===== config.mk =====
export PLATFORM = asap7
export DESIGN_NAME = aurora_link_sequencer
export DESIGN_NICKNAME = d
export VERILOG_FILES = /design/src/rtl/aurora_link_sequencer.sv
export SDC_FILE = /design/constraint.sdc
export NUM_CORES = 1
export LEC_CHECK = 0
export ABC_AREA = 1
export BUFFER_PORTS_ARGS = -buffer_cell BUFx2_ASAP7_75t_R
export CORE_AREA = 1 1 12.6 12.8
export CORNER = TC
export DETAILED_ROUTE_END_ITERATION = 16
export DIE_AREA = 0 0 13.6 13.8
export GPL_TIMING_DRIVEN = 0
export HOLD_SLACK_MARGIN = 5.0
export SLEW_MARGIN = 20
export SYNTH_ARGS = -nofsm -noshare
export SYNTH_HDL_FRONTEND = slang
export SYNTH_SLANG_ARGS = --single-unit
export TNS_END_PERCENT = 50

===== constraint.sdc =====
# times in ps, capacitances in fF
create_clock -name aclk -period 366 [get_ports aclk]
set_input_delay 109.8 -clock aclk [delete_from_list [all_inputs] [get_ports aclk]]
set_output_delay 109.8 -clock aclk [all_outputs]
set_load 10 [all_outputs]

===== src/rtl/aurora_link_sequencer.sv =====
// Aurora/C2C link bring-up sequencer: GT reset sequencing, lock/lane/channel/C2C waits,
// timeout-driven retries with a sticky fault, and board LED drive.
module aurora_link_sequencer #(
  parameter int NUM_LANES       = 2,
  parameter int PMA_INIT_CYCLES = 256,
  parameter int RESET_PB_CYCLES = 128,
  parameter int TIMEOUT_CYCLES  = 1000000,
  parameter int MAX_RETRIES     = 7,
  parameter int HEARTBEAT_DIV   = 24
) (
  input  logic                 aclk,
  input  logic                 aresetn,
  input  logic                 enable,
  input  logic                 gt_pll_lock,
  input  logic [NUM_LANES-1:0] lane_up,
  input  logic                 channel_up,
  input  logic                 c2c_link_status,
  input  logic                 c2c_link_error,
  output logic                 pma_init,
  output logic                 reset_pb,
  output logic                 c2c_aux_reset,
  output logic                 link_ready,
  output logic                 fault,
  output logic [3:0]           retry_count,
  output logic [2:0]           state_out,
  output logic [3:0]           led_out
);

  typedef enum logic [2:0] {
    IDLE         = 3'd0,
    PMA_RESET    = 3'd1,
    PB_RESET     = 3'd2,
    WAIT_LOCK    = 3'd3,
    WAIT_CHANNEL = 3'd4,
    WAIT_C2C     = 3'd5,
    LINKED       = 3'd6,
    FAULT        = 3'd7
  } state_t;

  localparam int SYNC_W = NUM_LANES + 4;
  localparam int T_MAX0 = (PMA_INIT_CYCLES > RESET_PB_CYCLES) ? PMA_INIT_CYCLES : RESET_PB_CYCLES;
  localparam int T_MAX  = (T_MAX0 > TIMEOUT_CYCLES) ? T_MAX0 : TIMEOUT_CYCLES;
  localparam int TW     = $clog2(T_MAX + 1);

  logic [SYNC_W-1:0]        sync1, sync2;
  logic                     lock_s, channel_up_s, link_status_s, link_error_s;
  logic [NUM_LANES-1:0]     lane_up_s;
  logic [TW-1:0]            timer;
  logic [HEARTBEAT_DIV-1:0] heartbeat;
  state_t                   state, state_nxt;
  logic [3:0]               retry_nxt;
  logic                     retry_req, timed_out;

  // Two-flop synchronizers for every asynchronous status input.
  always_ff @(posedge aclk) begin
    if (!aresetn) begin
      sync1 <= '0;
      sync2 <= '0;
    end else begin
      sync1 <= {c2c_link_error, c2c_link_status, channel_up, lane_up, gt_pll_lock};
      sync2 <= sync1;
    end
  end

  assign {link_error_s, link_status_s, channel_up_s, lane_up_s, lock_s} = sync2;
  assign timed_out = (timer == TW'(TIMEOUT_CYCLES - 1));

  // NOTE: every variable gets a default at the top so no path leaves it unassigned (no latches).
  always_comb begin
    state_nxt = state;
    retry_nxt = retry_count;
    retry_req = 1'b0;
    if (!enable) begin
      state_nxt = IDLE;
      retry_nxt = '0;
    end else begin
      case (state)
        IDLE:         state_nxt = PMA_RESET;
        PMA_RESET:    if (timer == TW'(PMA_INIT_CYCLES - 1)) state_nxt = PB_RESET;
        PB_RESET:     if (timer == TW'(RESET_PB_CYCLES - 1)) state_nxt = WAIT_LOCK;
        WAIT_LOCK:    if (lock_s) state_nxt = WAIT_CHANNEL;
                      else if (timed_out) retry_req = 1'b1;
        WAIT_CHANNEL: if (channel_up_s && (&lane_up_s)) state_nxt = WAIT_C2C;
                      else if (timed_out) retry_req = 1'b1;
        WAIT_C2C:     if (link_status_s) state_nxt = LINKED;
                      else if (timed_out) retry_req = 1'b1;
        LINKED:       if (!channel_up_s || !lock_s || link_error_s) retry_req = 1'b1;
        FAULT:        state_nxt = FAULT;
        default:      state_nxt = IDLE;
      endcase
      if (retry_req) begin
        if (retry_count == 4'(MAX_RETRIES)) begin
          state_nxt = FAULT;
        end else begin
          retry_nxt = retry_count + 4'd1;
          state_nxt = PMA_RESET;
        end
      end
      if (state_nxt == LINKED && state != LINKED) retry_nxt = '0;
    end
  end

  // NOTE: outputs are decoded from state_nxt and registered, so they switch on the same edge as state.
  always_ff @(posedge aclk) begin
    if (!aresetn) begin
      state         <= IDLE;
      retry_count   <= '0;
      timer         <= '0;
      pma_init      <= 1'b1;
      reset_pb      <= 1'b1;
      c2c_aux_reset <= 1'b1;
      link_ready    <= 1'b0;
      fault         <= 1'b0;
    end else begin
      state         <= state_nxt;
      retry_count   <= retry_nxt;
      if (state_nxt != state || !(state inside {PMA_RESET, PB_RESET, WAIT_LOCK, WAIT_CHANNEL, WAIT_C2C}))
        timer <= '0;
      else
        timer <= timer + TW'(1);
      pma_init      <= (state_nxt inside {IDLE, PMA_RESET, FAULT});
      reset_pb      <= (state_nxt inside {IDLE, PMA_RESET, PB_RESET, FAULT});
      c2c_aux_reset <= !(state_nxt inside {WAIT_C2C, LINKED});
      link_ready    <= (state_nxt == LINKED);
      fault         <= (state_nxt == FAULT);
    end
  end

  always_ff @(posedge aclk) begin
    if (!aresetn) heartbeat <= '0;
    else          heartbeat <= heartbeat + HEARTBEAT_DIV'(1);
  end

  assign state_out = state;
  assign led_out   = {fault, link_ready, channel_up_s, heartbeat[HEARTBEAT_DIV-1]};

endmodule


==> impl_metrics.py, run 1 <==
metrics = {
    "outcome": {
        "status": "finished, final reports clean",
    },
    "worst_setup_path": {
        "cpMostUsedCell": "NOR2x2",
        "start_kind": "flop",
        "slowest_delay_ps": 69,
        "crit_fanout": 10,
        "worstPathCellList": "NAND2x1 > NOR2x2 > NAND2x1 > NOR3x1 > AOI21x1 > AOI21x1 > XOR2x1 > NOR2x2 > NAND2x2 > BUFx12f > NOR2x2",
        "cp-startpoint": "timer[11]$_SDFF_PP0_",
        "critPathTopFamily": "simple AND/OR/NAND/NOR gates",
        "r2r_cells": 11,
        "cp.arrival_ps": 403,
        "cp.buffers_inverters": 1,
        "critPathSlowestCell": "DFFHQNx1",
        "crit_required_ps": 416,
        "critical_path_class": "flop to flop",
        "r2r_end": "timer[1]$_SDFF_PP0_",
        "r2r_start": "timer[11]$_SDFF_PP0_",
        "endpoint": "timer[1]$_SDFF_PP0_",
        "cp_num_cells": 11,
        "r2r_slack_ps": 13,
        "cp-end-kind": "flop",
    },
    "die": {
        "dieArea_um2": 188,
        "initial_core_util_pct": 40.0,
        "die-height_um": 13.8,
        "core-area_um2": 134,
        "num_rows": 43,
        "fp.dieW_um": 13.6,
        "io_pins": 25,
    },
    "power": {
        "p_sw_share_pct": 21.8,
        "power_mw": 0.408,
        "p_comb_share_pct": 5.3,
        "power.leakage_nw": 56.5,
        "p_per_area_nw_per_um2": 6680,
        "internal_power_mw": 0.319,
        "ir_drop_v": 0.00199,
        "seqPwrFrac_pct": 54.8,
        "pwr-share-clk_pct": 39.9,
        "switching_power_mw": 0.0890,
    },
    "grt": {
        "grt_start_max_net_pins": 11,
        "grt_use_total_pct": 5.37,
        "grt_pass1_vias": 3069,
        "gr-total-overflow": 0,
        "grt_pass1_wl_mm": 1.30,
    },
    "cells_and_area": {
        "fin_util_pct": 45.5,
        "fillerInstances": 655,
        "final_cell_mix": "DFFHQNx1, INVx1, NAND2x1, NOR2x1, BUFx2",
        "layout_commonest_cell": "DFFHQNx1",
        "fin_nets": 464,
        "diodes": 0,
        "syn2layout_area_growth_pct": 13.7,
        "finish.instance_area_um2": 61.1,
        "drive_gt1_share_pct": 33.3,
    },
    "timing": {
        "clock_skew_ps": 3.72,
        "period_needed_ps": 353,
        "setup_viol": 0,
        "rsz0062_at_grt": "no",
        "tightest_slew_ps": 68.8,
        "finalCritPeriodShare_pct": 96.5,
        "hold_viol_final": 0,
        "max_slew_margin_pct": 78.5,
        "drv_slew": 0,
        "max_freq_mhz": 2830,
    },
    "yosys": {
        "synth_seq_cells": 68,
        "synth_top_area_share_pct": 36.9,
        "avgSynthCellArea_um2": 0.131,
        "synthesis.nets": 418,
        "seq_area_frac_synth_pct": 36.9,
        "yosysTopAreaCell": "DFFHQNx1",
        "synthDistinctLibCells": 34,
        "synth.area.top_cells": "DFFHQNx1, NAND2x1, NOR2x2, NOR2x1, INVx1",
        "netlist_area_um2": 53.7,
        "syn_inst": 409,
        "yosys_warnings": 1,
    },
    "routing": {
        "drc_errors": 0,
        "wl_m2_um": 315,
        "via_count": 3073,
        "m4_length_um": 32,
        "drt_pre_antenna_iters": 3,
        "wl_per_cell_um": 1.36,
        "ant_nets": 0,
        "finalWirelength_um": 741,
        "via_per_inst": 5.64,
        "wl_m3_um": 362,
        "drt_iter0_markers": 46,
    },
    "worst_hold_path": {
        "hp-class": "flop to flop",
        "min_from": "sync1[5]$_SDFF_PN0_",
    },
    "clock_network": {
        "cts_buffers": 9,
        "cts_tree": "built",
        "cts.sinks": 68,
        "h-tree-depth": 3,
        "cts_buffer_depth": 2,
        "path_clk_slew_ps": 21,
        "root_buffer": "BUFx4",
        "clk_latency_ps": 62,
    },
    "placement": {
        "place.gp.congestion": 0.518,
        "hpwl_um": 576,
        "place_area_um2": 57.9,
        "io_buffer_count": 23,
    },
    "flow_run": {
        "maxCapViolCount": 0,
    },
}
==> final cells by class <==
| cell class | instances | area (µm²) | share of cell area [%] |
|---|---|---|---|
| plain buffers | 16 | 1.94 | 3.17 |
| inverters | 58 | 2.68 | 4.39 |
| flip-flops and latches | 68 | 19.8 | 32.5 |
| multi-input cells | 267 | 29.6 | 48.4 |
| clock buffers | 15 | 1.81 | 2.96 |
| well taps | 86 | 2.51 | 4.11 |
| repair buffers | 35 | 2.73 | 4.46 |
==> worst register-to-register path, stage by stage (launching register included) <==
cell      delay [ps]
DFFHQNx1          69
NAND2x1           26
NOR2x2            21
NAND2x1           22
NOR3x1            28
AOI21x1           33
AOI21x1           31
XOR2x1            35
NOR2x2            15
NAND2x2           16
BUFx12f           27
NOR2x2            18
==> Yosys cell counts (all sizes together) <==
library cell	count
OA211	1
OR2	4
NOR2	74
AOI22	1
OR4	2
AND3	20
OAI21	15
OR5	1
XOR2	9
AO21	12
XNOR2	6
AOI221	1
OR3	8
DFFHQN	68
NOR3	5
AOI211	2
INV	58
OA21	6
NAND2	56
NAND3	11
AND2	18
BUF	16
AOI21	15
==> routing by layer <==
| metal | up-vias | GRT usage [%] | part of all wire [%] |
|---|---|---|---|
| M5 | 0 | 2.85 | 4.2 |
| M2 | 1627 | 11.5 | 43 |
| M7 | - | 0 | 0 |
| M4 | 27 | 1.86 | 4.3 |
| M1 | 1352 | - | - |
| M3 | 67 | 10.2 | 49 |
| M6 | 0 | 0 | 0 |
==> through the flow <==
| stage | cells | hold WS (ps) | setup slack, ps | setup TNS, ps |
|---|---|---|---|---|
| detailed placement | 518 | 49.1 | -5.15 | -76.1 |
| finish | 545 | 47.4 | 12.7 | 0 |
| global route | 545 | 49.8 | 0.0827 | 0 |
| CTS | 533 | 47.5 | 6.93 | 0 |
| floorplan | 409 | 48.9 | 22.8 | 0 |
| global placement | 518 | 48.9 | -2.54 | -32.1 |
==> how the worst min path moves through the flow <==
stage,slack [ps],end,cells after the start
finish,47,sync2[5]$_SDFF_PN0_,1
global route,50,sync2[5]$_SDFF_PN0_,1
CTS,48,sync2[5]$_SDFF_PN0_,1
detailed placement,49,sync2[1]$_SDFF_PN0_,1
global placement,49,sync2[2]$_SDFF_PN0_,1
floorplan,49,sync2[0]$_SDFF_PN0_,1
==> cells by family after synthesis <==
kind of cell | Yosys count | synth area share [%]
simple gates | 199 | 38.8
buf+inv | 74 | 8.60
flops | 68 | 36.9
compound gates | 53 | 11.1
xor+xnor | 15 | 4.51
==> power groups by stage <==
stage	registers (mW)	clock network [mW]	logic, mW
global placement	0.232	0	0.0216
floorplan	0.232	0	0.0184
CTS	0.224	0.166	0.0218
global route	0.223	0.173	0.0229
detailed placement	0.232	0	0.0218
finish	0.224	0.163	0.0217
==> what timing repair did <==
item | 4_1_cts | 5_1_grt
hold buffers | 0 | 0
resized for setup | 1 | 2
setup buffers | 0 | 12
endpoints found under the setup margin | 20 | 20
endpoints found under the hold margin | 0 | 0
pin swaps | 0 | 4
==> flip-flops by register name (all words and copies together), names as in the netlist <==
| name | cells |
|---|---|
| reset_pb | 1 |
| timer | 20 |
| sync1 | 6 |
| c2c_aux_reset | 1 |
| fault | 1 |
| retry_count | 4 |
| link_ready | 1 |
| pma_init | 1 |
| sync2 | 6 |
| heartbeat | 24 |
| state_out | 3 |
Power figures use the tool's default switching activity.
==> inputs of run 2 (changes only) <==
Settings changed: ABC_AREA 1 to unset, CORE_AREA 1 1 12.6 12.8 to 1 1 11.7 11.9, DIE_AREA 0 0 13.6 13.8 to 0 0 12.7 12.9.
==> run 2 against run 1 <==
- the flow now finishes with violations (negative setup slack)
- non-clock buffer count up 19
- synthesized area is 14% lower
- clock power rose by 42%
- die area down 13%
- clock skew is 0.19 ps higher
- critical path type unchanged
- largest cell class unchanged
==> impl_metrics.py, run 2 <==
metrics = {
    "placement": {
        "hpwl_um": 530,
        "io_buffer_count": 23,
        "dp_cells": 436,
        "place_ws_ps": -55.2,
        "place.gp.congestion": 0.531,
        "place_area_um2": 50.3,
    },
    "cells_and_area": {
        "drive_gt1_share_pct": 37.3,
        "fin_nets": 403,
        "top_regs": "heartbeat: 24 flops, timer: 20 flops",
        "syn2layout_area_growth_pct": 20.6,
        "layout_commonest_cell": "DFFHQNx1",
        "fillerInstances": 566,
        "final_cell_mix": "DFFHQNx1, BUFx2, AND3x1, BUFx3, OR3x1",
        "fin_util_pct": 48.2,
        "top_register": "heartbeat",
        "multiInputGateArea_um2": 23.8,
        "seq_area_um2": 19.8,
        "layout.cells.non_filler": 479,
        "diodes": 0,
        "finish.instance_area_um2": 55.4,
        "largest_reg_flops": 24,
    },
    "timing": {
        "setup_viol": 20,
        "hold_viol_final": 0,
        "finalCritPeriodShare_pct": 104,
        "rsz0062_at_grt": "yes",
        "fin_tns_setup_ps": -201,
        "drv_slew": 0,
        "max_freq_mhz": 2640,
        "clock_skew_ps": 3.91,
        "max_slew_margin_pct": 66.5,
        "tightest_slew_ps": 107,
        "period_needed_ps": 379,
        "setup_ws_ps": -12.9,
        "whs_ps": 46.5,
    },
    "power": {
        "power.leakage_nw": 55.3,
        "p_sw_share_pct": 21.2,
        "seqPwrFrac_pct": 46.3,
        "power_mw": 0.481,
        "p_per_area_nw_per_um2": 8670,
        "internal_power_mw": 0.379,
        "ir_drop_v": 0.00430,
        "pwr-share-clk_pct": 48.1,
        "switching_power_mw": 0.102,
        "p_comb_share_pct": 5.6,
    },
    "grt": {
        "grt_start_max_net_pins": 13,
        "grt_pass1_wl_mm": 1.35,
        "grt_use_total_pct": 6.31,
        "gr-total-overflow": 0,
        "gr-usage-m2_pct": 14.2,
        "global_route.peak_usage_layer": "M2",
        "m4_usage_pct": 2.31,
        "grt_util_m3_pct": 12.2,
        "grt_pass1_vias": 2954,
    },
    "routing": {
        "m4_length_um": 52,
        "via_count": 3161,
        "drt_iter0_markers": 66,
        "drt_pre_antenna_iters": 3,
        "via_per_inst": 6.60,
        "wl_per_cell_um": 1.72,
        "finalWirelength_um": 824,
        "wl_m2_um": 346,
        "ant_nets": 0,
        "wl_m3_um": 402,
        "drc_errors": 0,
    },
    "yosys": {
        "yosys_warnings": 1,
        "synth_adder_area_share_pct": 0,
        "synth_comb_area_leader": "simple AND/OR/NAND/NOR gates",
        "synth_compound_area_share_pct": 10.3,
        "netlist_area_um2": 46.0,
        "synth_top_area_share_pct": 43.1,
        "synthFlopType": "DFFHQNx1",
        "syn_inst": 333,
        "avgSynthCellArea_um2": 0.138,
        "yosysMostFrequentCell": "DFFHQNx1",
        "seq_area_frac_synth_pct": 43.1,
        "yosysTopAreaCell": "DFFHQNx1",
        "yosys.area_share.simple_pct": 36.0,
        "synth.area.top_cells": "DFFHQNx1, AND3x1, AND4x1, OR3x1, NAND2x1",
        "synth_xor_area_share_pct": 5.30,
        "synthTopCellsByCount": "DFFHQNx1, AND3x1, OR3x1, AND4x1, NAND2x1",
        "async_reset_ff_share_pct": 0,
        "synth_seq_cells": 68,
        "synthDistinctLibCells": 32,
        "synthesis.nets": 342,
    },
    "worst_setup_path": {
        "start_kind": "flop",
        "crit_required_ps": 416,
        "critPathSlowestCell": "OR5x1",
        "cp.arrival_ps": 429,
        "critical_path_class": "flop to flop",
        "worstPathCellList": "OR5x1 > OR2x2 > OR3x1 > OA211x2 > AO221x1 > XNOR2x1 > BUFx3 > AND4x1",
        "slowest_delay_ps": 62,
        "cp-end-kind": "flop",
        "crit_fanout": 5,
    },
    "outcome": {
        "violations": "negative setup slack",
        "status": "finished, violations left",
    },
    "die": {
        "die-height_um": 12.9,
        "num_rows": 40,
        "dieArea_um2": 164,
        "core-area_um2": 115,
        "initial_core_util_pct": 40.0,
        "fp.dieW_um": 12.7,
        "io_pins": 25,
    },
    "clock_network": {
        "cts.sinks": 68,
        "cts_hold_buf": 0,
        "cts_tree": "built",
        "h-tree-depth": 3,
        "cts_buffers": 9,
        "path_clk_slew_ps": 23,
        "clk_latency_ps": 63,
        "cts_buffer_depth": 2,
        "root_buffer": "BUFx4",
    },
    "flow_run": {
        "maxCapViolCount": 0,
    },
    "worst_hold_path": {
        "hp-class": "flop to flop",
    },
}
-- run 2: cell types whose count changed after synthesis, sizes merged, moves of 13 or more --
| cell | before | now |
|---|---|---|
| NOR2 | 74 | 12 |
| INV | 58 | 20 |
| NAND2 | 56 | 21 |
| AND4 | 0 | 24 |
| OR3 | 8 | 26 |
| AND3 | 20 | 33 |
-- run 2: per-layer routing --
layer | share of wire, % | vias up
M1 | - | 1292
M2 | 42 | 1730
M3 | 49 | 117
M4 | 6.3 | 22
M5 | 2.7 | 0
M6 | 0 | 0
M7 | 0 | -
-- run 2: cell families (layout without fill, tap and decap cells) --
kind of cell    Yosys count  after routing
xor+xnor                 15             15
flops                    68             68
buf+inv                  40            106
simple gates            170            170
compound gates           40             40
-- run 2: final timing paths --
kind | depth (start not counted) | start | end | slack [ps]
worst max-delay path | 8 | timer[0]$_SDFF_PP0_ | timer[6]$_SDFF_PP0_ | -13
worst min-delay path | 1 | sync1[2]$_SDFF_PN0_ | sync2[2]$_SDFF_PN0_ | 47
worst max register to register | 8 | timer[0]$_SDFF_PP0_ | timer[6]$_SDFF_PP0_ | -13
worst min register to register | 1 | sync1[2]$_SDFF_PN0_ | sync2[2]$_SDFF_PN0_ | 47
-- run 2: critical path, delay by kind of cell (launching register included) --
kind / cells / cell delay, ps
simple gates: 4 / 164
compound gates: 2 / 81
flops: 1 / 57
buf+inv: 1 / 32
xor+xnor: 1 / 31
-- run 2: final cells by class --
class,count,area share [%]
Buffer,19,3.16
Clock buffer,15,4.73
Tap cell,80,4.21
Sequential cell,68,35.8
Timing Repair Buffer,51,7.44
Clock inverter,1,0.210
Multi-Input combinational cell,225,42.8
Inverter,20,1.63
-- run 2: what timing repair did --
| item | in CTS | in global routing |
|---|---|---|
| setup endpoints to repair | 28 | 23 |
| resized for setup | 4 | 1 |
| cloned | 1 | 1 |
| setup buffers | 23 | 3 |
| pin swaps | 22 | 14 |
-- run 2: power groups by stage --
stage	clock network [mW]	registers (mW)	logic, mW
after floorplan	0	0.232	0.0199
final	0.231	0.223	0.0269
after global routing	0.241	0.223	0.0281
after global placement	0	0.233	0.0243
after detailed placement	0	0.233	0.0244
after CTS	0.234	0.223	0.0269
==> inputs of run 3 (changes only) <==
Settings changed: GPL_TIMING_DRIVEN 0 to 1.
==> run 3 against run 2 <==
- the run now ends clean
- final cell count up 0.63%
- sequential share of layout area increased by 0.52 points
- clock-buffer cell count is 2 lower
- fmax grew 4.2%
- setup slack better by 15 ps
- combinational power barely moved
- first-iteration DRC count decreased by 14%
- sequential cell count did not move
- largest power group is now sequential cells
==> impl_metrics.py, run 3 (synthesis gave the netlist of run 2 again) <==
metrics = {
    "timing": {
        "hold_viol_final": 0,
        "finalCritPeriodShare_pct": 99.3,
        "fin_tns_setup_ps": 0,
        "max_freq_mhz": 2750,
        "tightest_slew_ps": 105,
        "clock_skew_ps": 3.81,
        "rsz0062_at_grt": "yes",
        "period_needed_ps": 364,
        "max_slew_margin_pct": 67.1,
        "setup_ws_ps": 2.45,
        "drv_slew": 0,
        "setup_viol": 0,
        "whs_ps": 46.8,
    },
    "die": {
        "dieArea_um2": 164,
        "io_pins": 25,
        "initial_core_util_pct": 40.0,
        "fp.dieW_um": 12.7,
        "num_rows": 40,
        "die-height_um": 12.9,
        "core-area_um2": 115,
    },
    "grt": {
        "grt_pass1_wl_mm": 1.27,
        "grt_use_total_pct": 5.96,
        "grt_pass1_vias": 2940,
        "gr-total-overflow": 0,
        "grt_start_max_net_pins": 39,
    },
    "cells_and_area": {
        "finish.instance_area_um2": 54.6,
        "multiInputGateArea_um2": 23.7,
        "fillerInstances": 562,
        "fin_util_pct": 47.6,
        "final_cell_mix": "DFFHQNx1, BUFx3, AND3x1, OR3x1, BUFx2",
        "largest_reg_flops": 24,
        "fin_nets": 406,
        "top_regs": "heartbeat: 24 flops, timer: 20 flops",
        "diodes": 0,
        "drive_gt1_share_pct": 37.6,
        "syn2layout_area_growth_pct": 18.9,
        "seq_area_um2": 19.8,
        "layout.cells.non_filler": 482,
        "top_register": "heartbeat",
        "layout_commonest_cell": "DFFHQNx1",
    },
    "flow_run": {
        "maxCapViolCount": 0,
    },
    "routing": {
        "drt_iter0_markers": 57,
        "m4_length_um": 49,
        "wl_m2_um": 319,
        "via_per_inst": 6.41,
        "drt_pre_antenna_iters": 4,
        "drc_errors": 0,
        "wl_per_cell_um": 1.55,
        "wl_m3_um": 354,
        "finalWirelength_um": 746,
        "ant_nets": 0,
        "via_count": 3091,
    },
    "placement": {
        "dp_cells": 464,
        "place.gp.congestion": 0.558,
        "place_area_um2": 52.9,
        "hpwl_um": 543,
        "place_ws_ps": -7.36,
        "io_buffer_count": 24,
    },
    "worst_setup_path": {
        "r2r_slack_ps": 2,
        "cp-end-kind": "flop",
        "critPathSlowestCell": "OR5x1",
        "worstPathCellList": "OR5x1 > OR4x1 > OR3x1 > OR2x2 > AO221x1 > XNOR2x1 > BUFx6f > AND5x2",
        "cp.buffers_inverters": 1,
        "crit_required_ps": 417,
        "critPathTopFamily": "simple AND/OR/NAND/NOR gates",
        "cp.arrival_ps": 414,
        "slowest_delay_ps": 62,
        "start_kind": "flop",
        "critical_path_class": "flop to flop",
        "crit_fanout": 11,
    },
    "clock_network": {
        "cts_buffer_depth": 2,
        "clk_latency_ps": 63,
        "cts_buffers": 9,
        "cts_tree": "built",
        "root_buffer": "BUFx4",
        "path_clk_slew_ps": 21,
        "cts.sinks": 68,
        "h-tree-depth": 3,
    },
    "outcome": {
        "status": "finished, final reports clean",
    },
    "power": {
        "ir_drop_v": 0.00254,
        "power.leakage_nw": 54.4,
        "power_mw": 0.390,
        "p_per_area_nw_per_um2": 7150,
    },
    "worst_hold_path": {
        "hp-class": "flop to flop",
    },
}
[run 3: cell count changes in the layout (fill, tap and decap cells not counted)]
| cell | previous run | this run |
|---|---|---|
| INVx5 | 0 | 1 |
| BUFx10 | 1 | 0 |
| BUFx4f | 2 | 3 |
| BUFx2 | 36 | 26 |
| INVx6 | 1 | 0 |
| INVx3 | 0 | 2 |
| BUFx24 | 3 | 0 |
| AO221x2 | 1 | 0 |
| AO221x1 | 1 | 2 |
| BUFx3 | 30 | 44 |
[run 3: repair_timing]
item                       CTS  global route
hold buffers                 0             0
setup buffers                1             1
resized for setup            0             1
setup endpoints to repair    3            13
pin swaps                    2             0
cloned                       0             0
[run 3: metal layers]
layer / global-route usage, % / part of all wire, %
M2: 13.3 / 43
M3: 11.0 / 47
M4: 2.81 / 6.6
M5: 2.22 / 3.1
M6: 0 / 0
M7: 0 / 0
[run 3: path summary, 6_finish.rpt]
kind / depth (start not counted) / start / to
setup / recovery: 8 / timer[4]$_SDFF_PP0_ / timer[19]$_SDFF_PP0_
hold reg to reg: 1 / sync1[0]$_SDFF_PN0_ / sync2[0]$_SDFF_PN0_
hold / removal: 1 / sync1[0]$_SDFF_PN0_ / sync2[0]$_SDFF_PN0_
setup reg to reg: 8 / timer[4]$_SDFF_PP0_ / timer[19]$_SDFF_PP0_
[run 3: power by group]
group          internal [mW]  leakage [nW]  switching, mW
logic                 0.0120          37.7         0.0148
registers              0.221          15.0        0.00157
clock network         0.0631          1.76         0.0776
[run 3: final cells by class]
type	instances	share of cell area (%)
clock buffer	13	2.37
clock inverter	3	0.454
inverter	20	1.65
multi-input combinational	225	43.4
sequential	68	36.3
tap	80	4.27
timing repair buffer	73	11.5
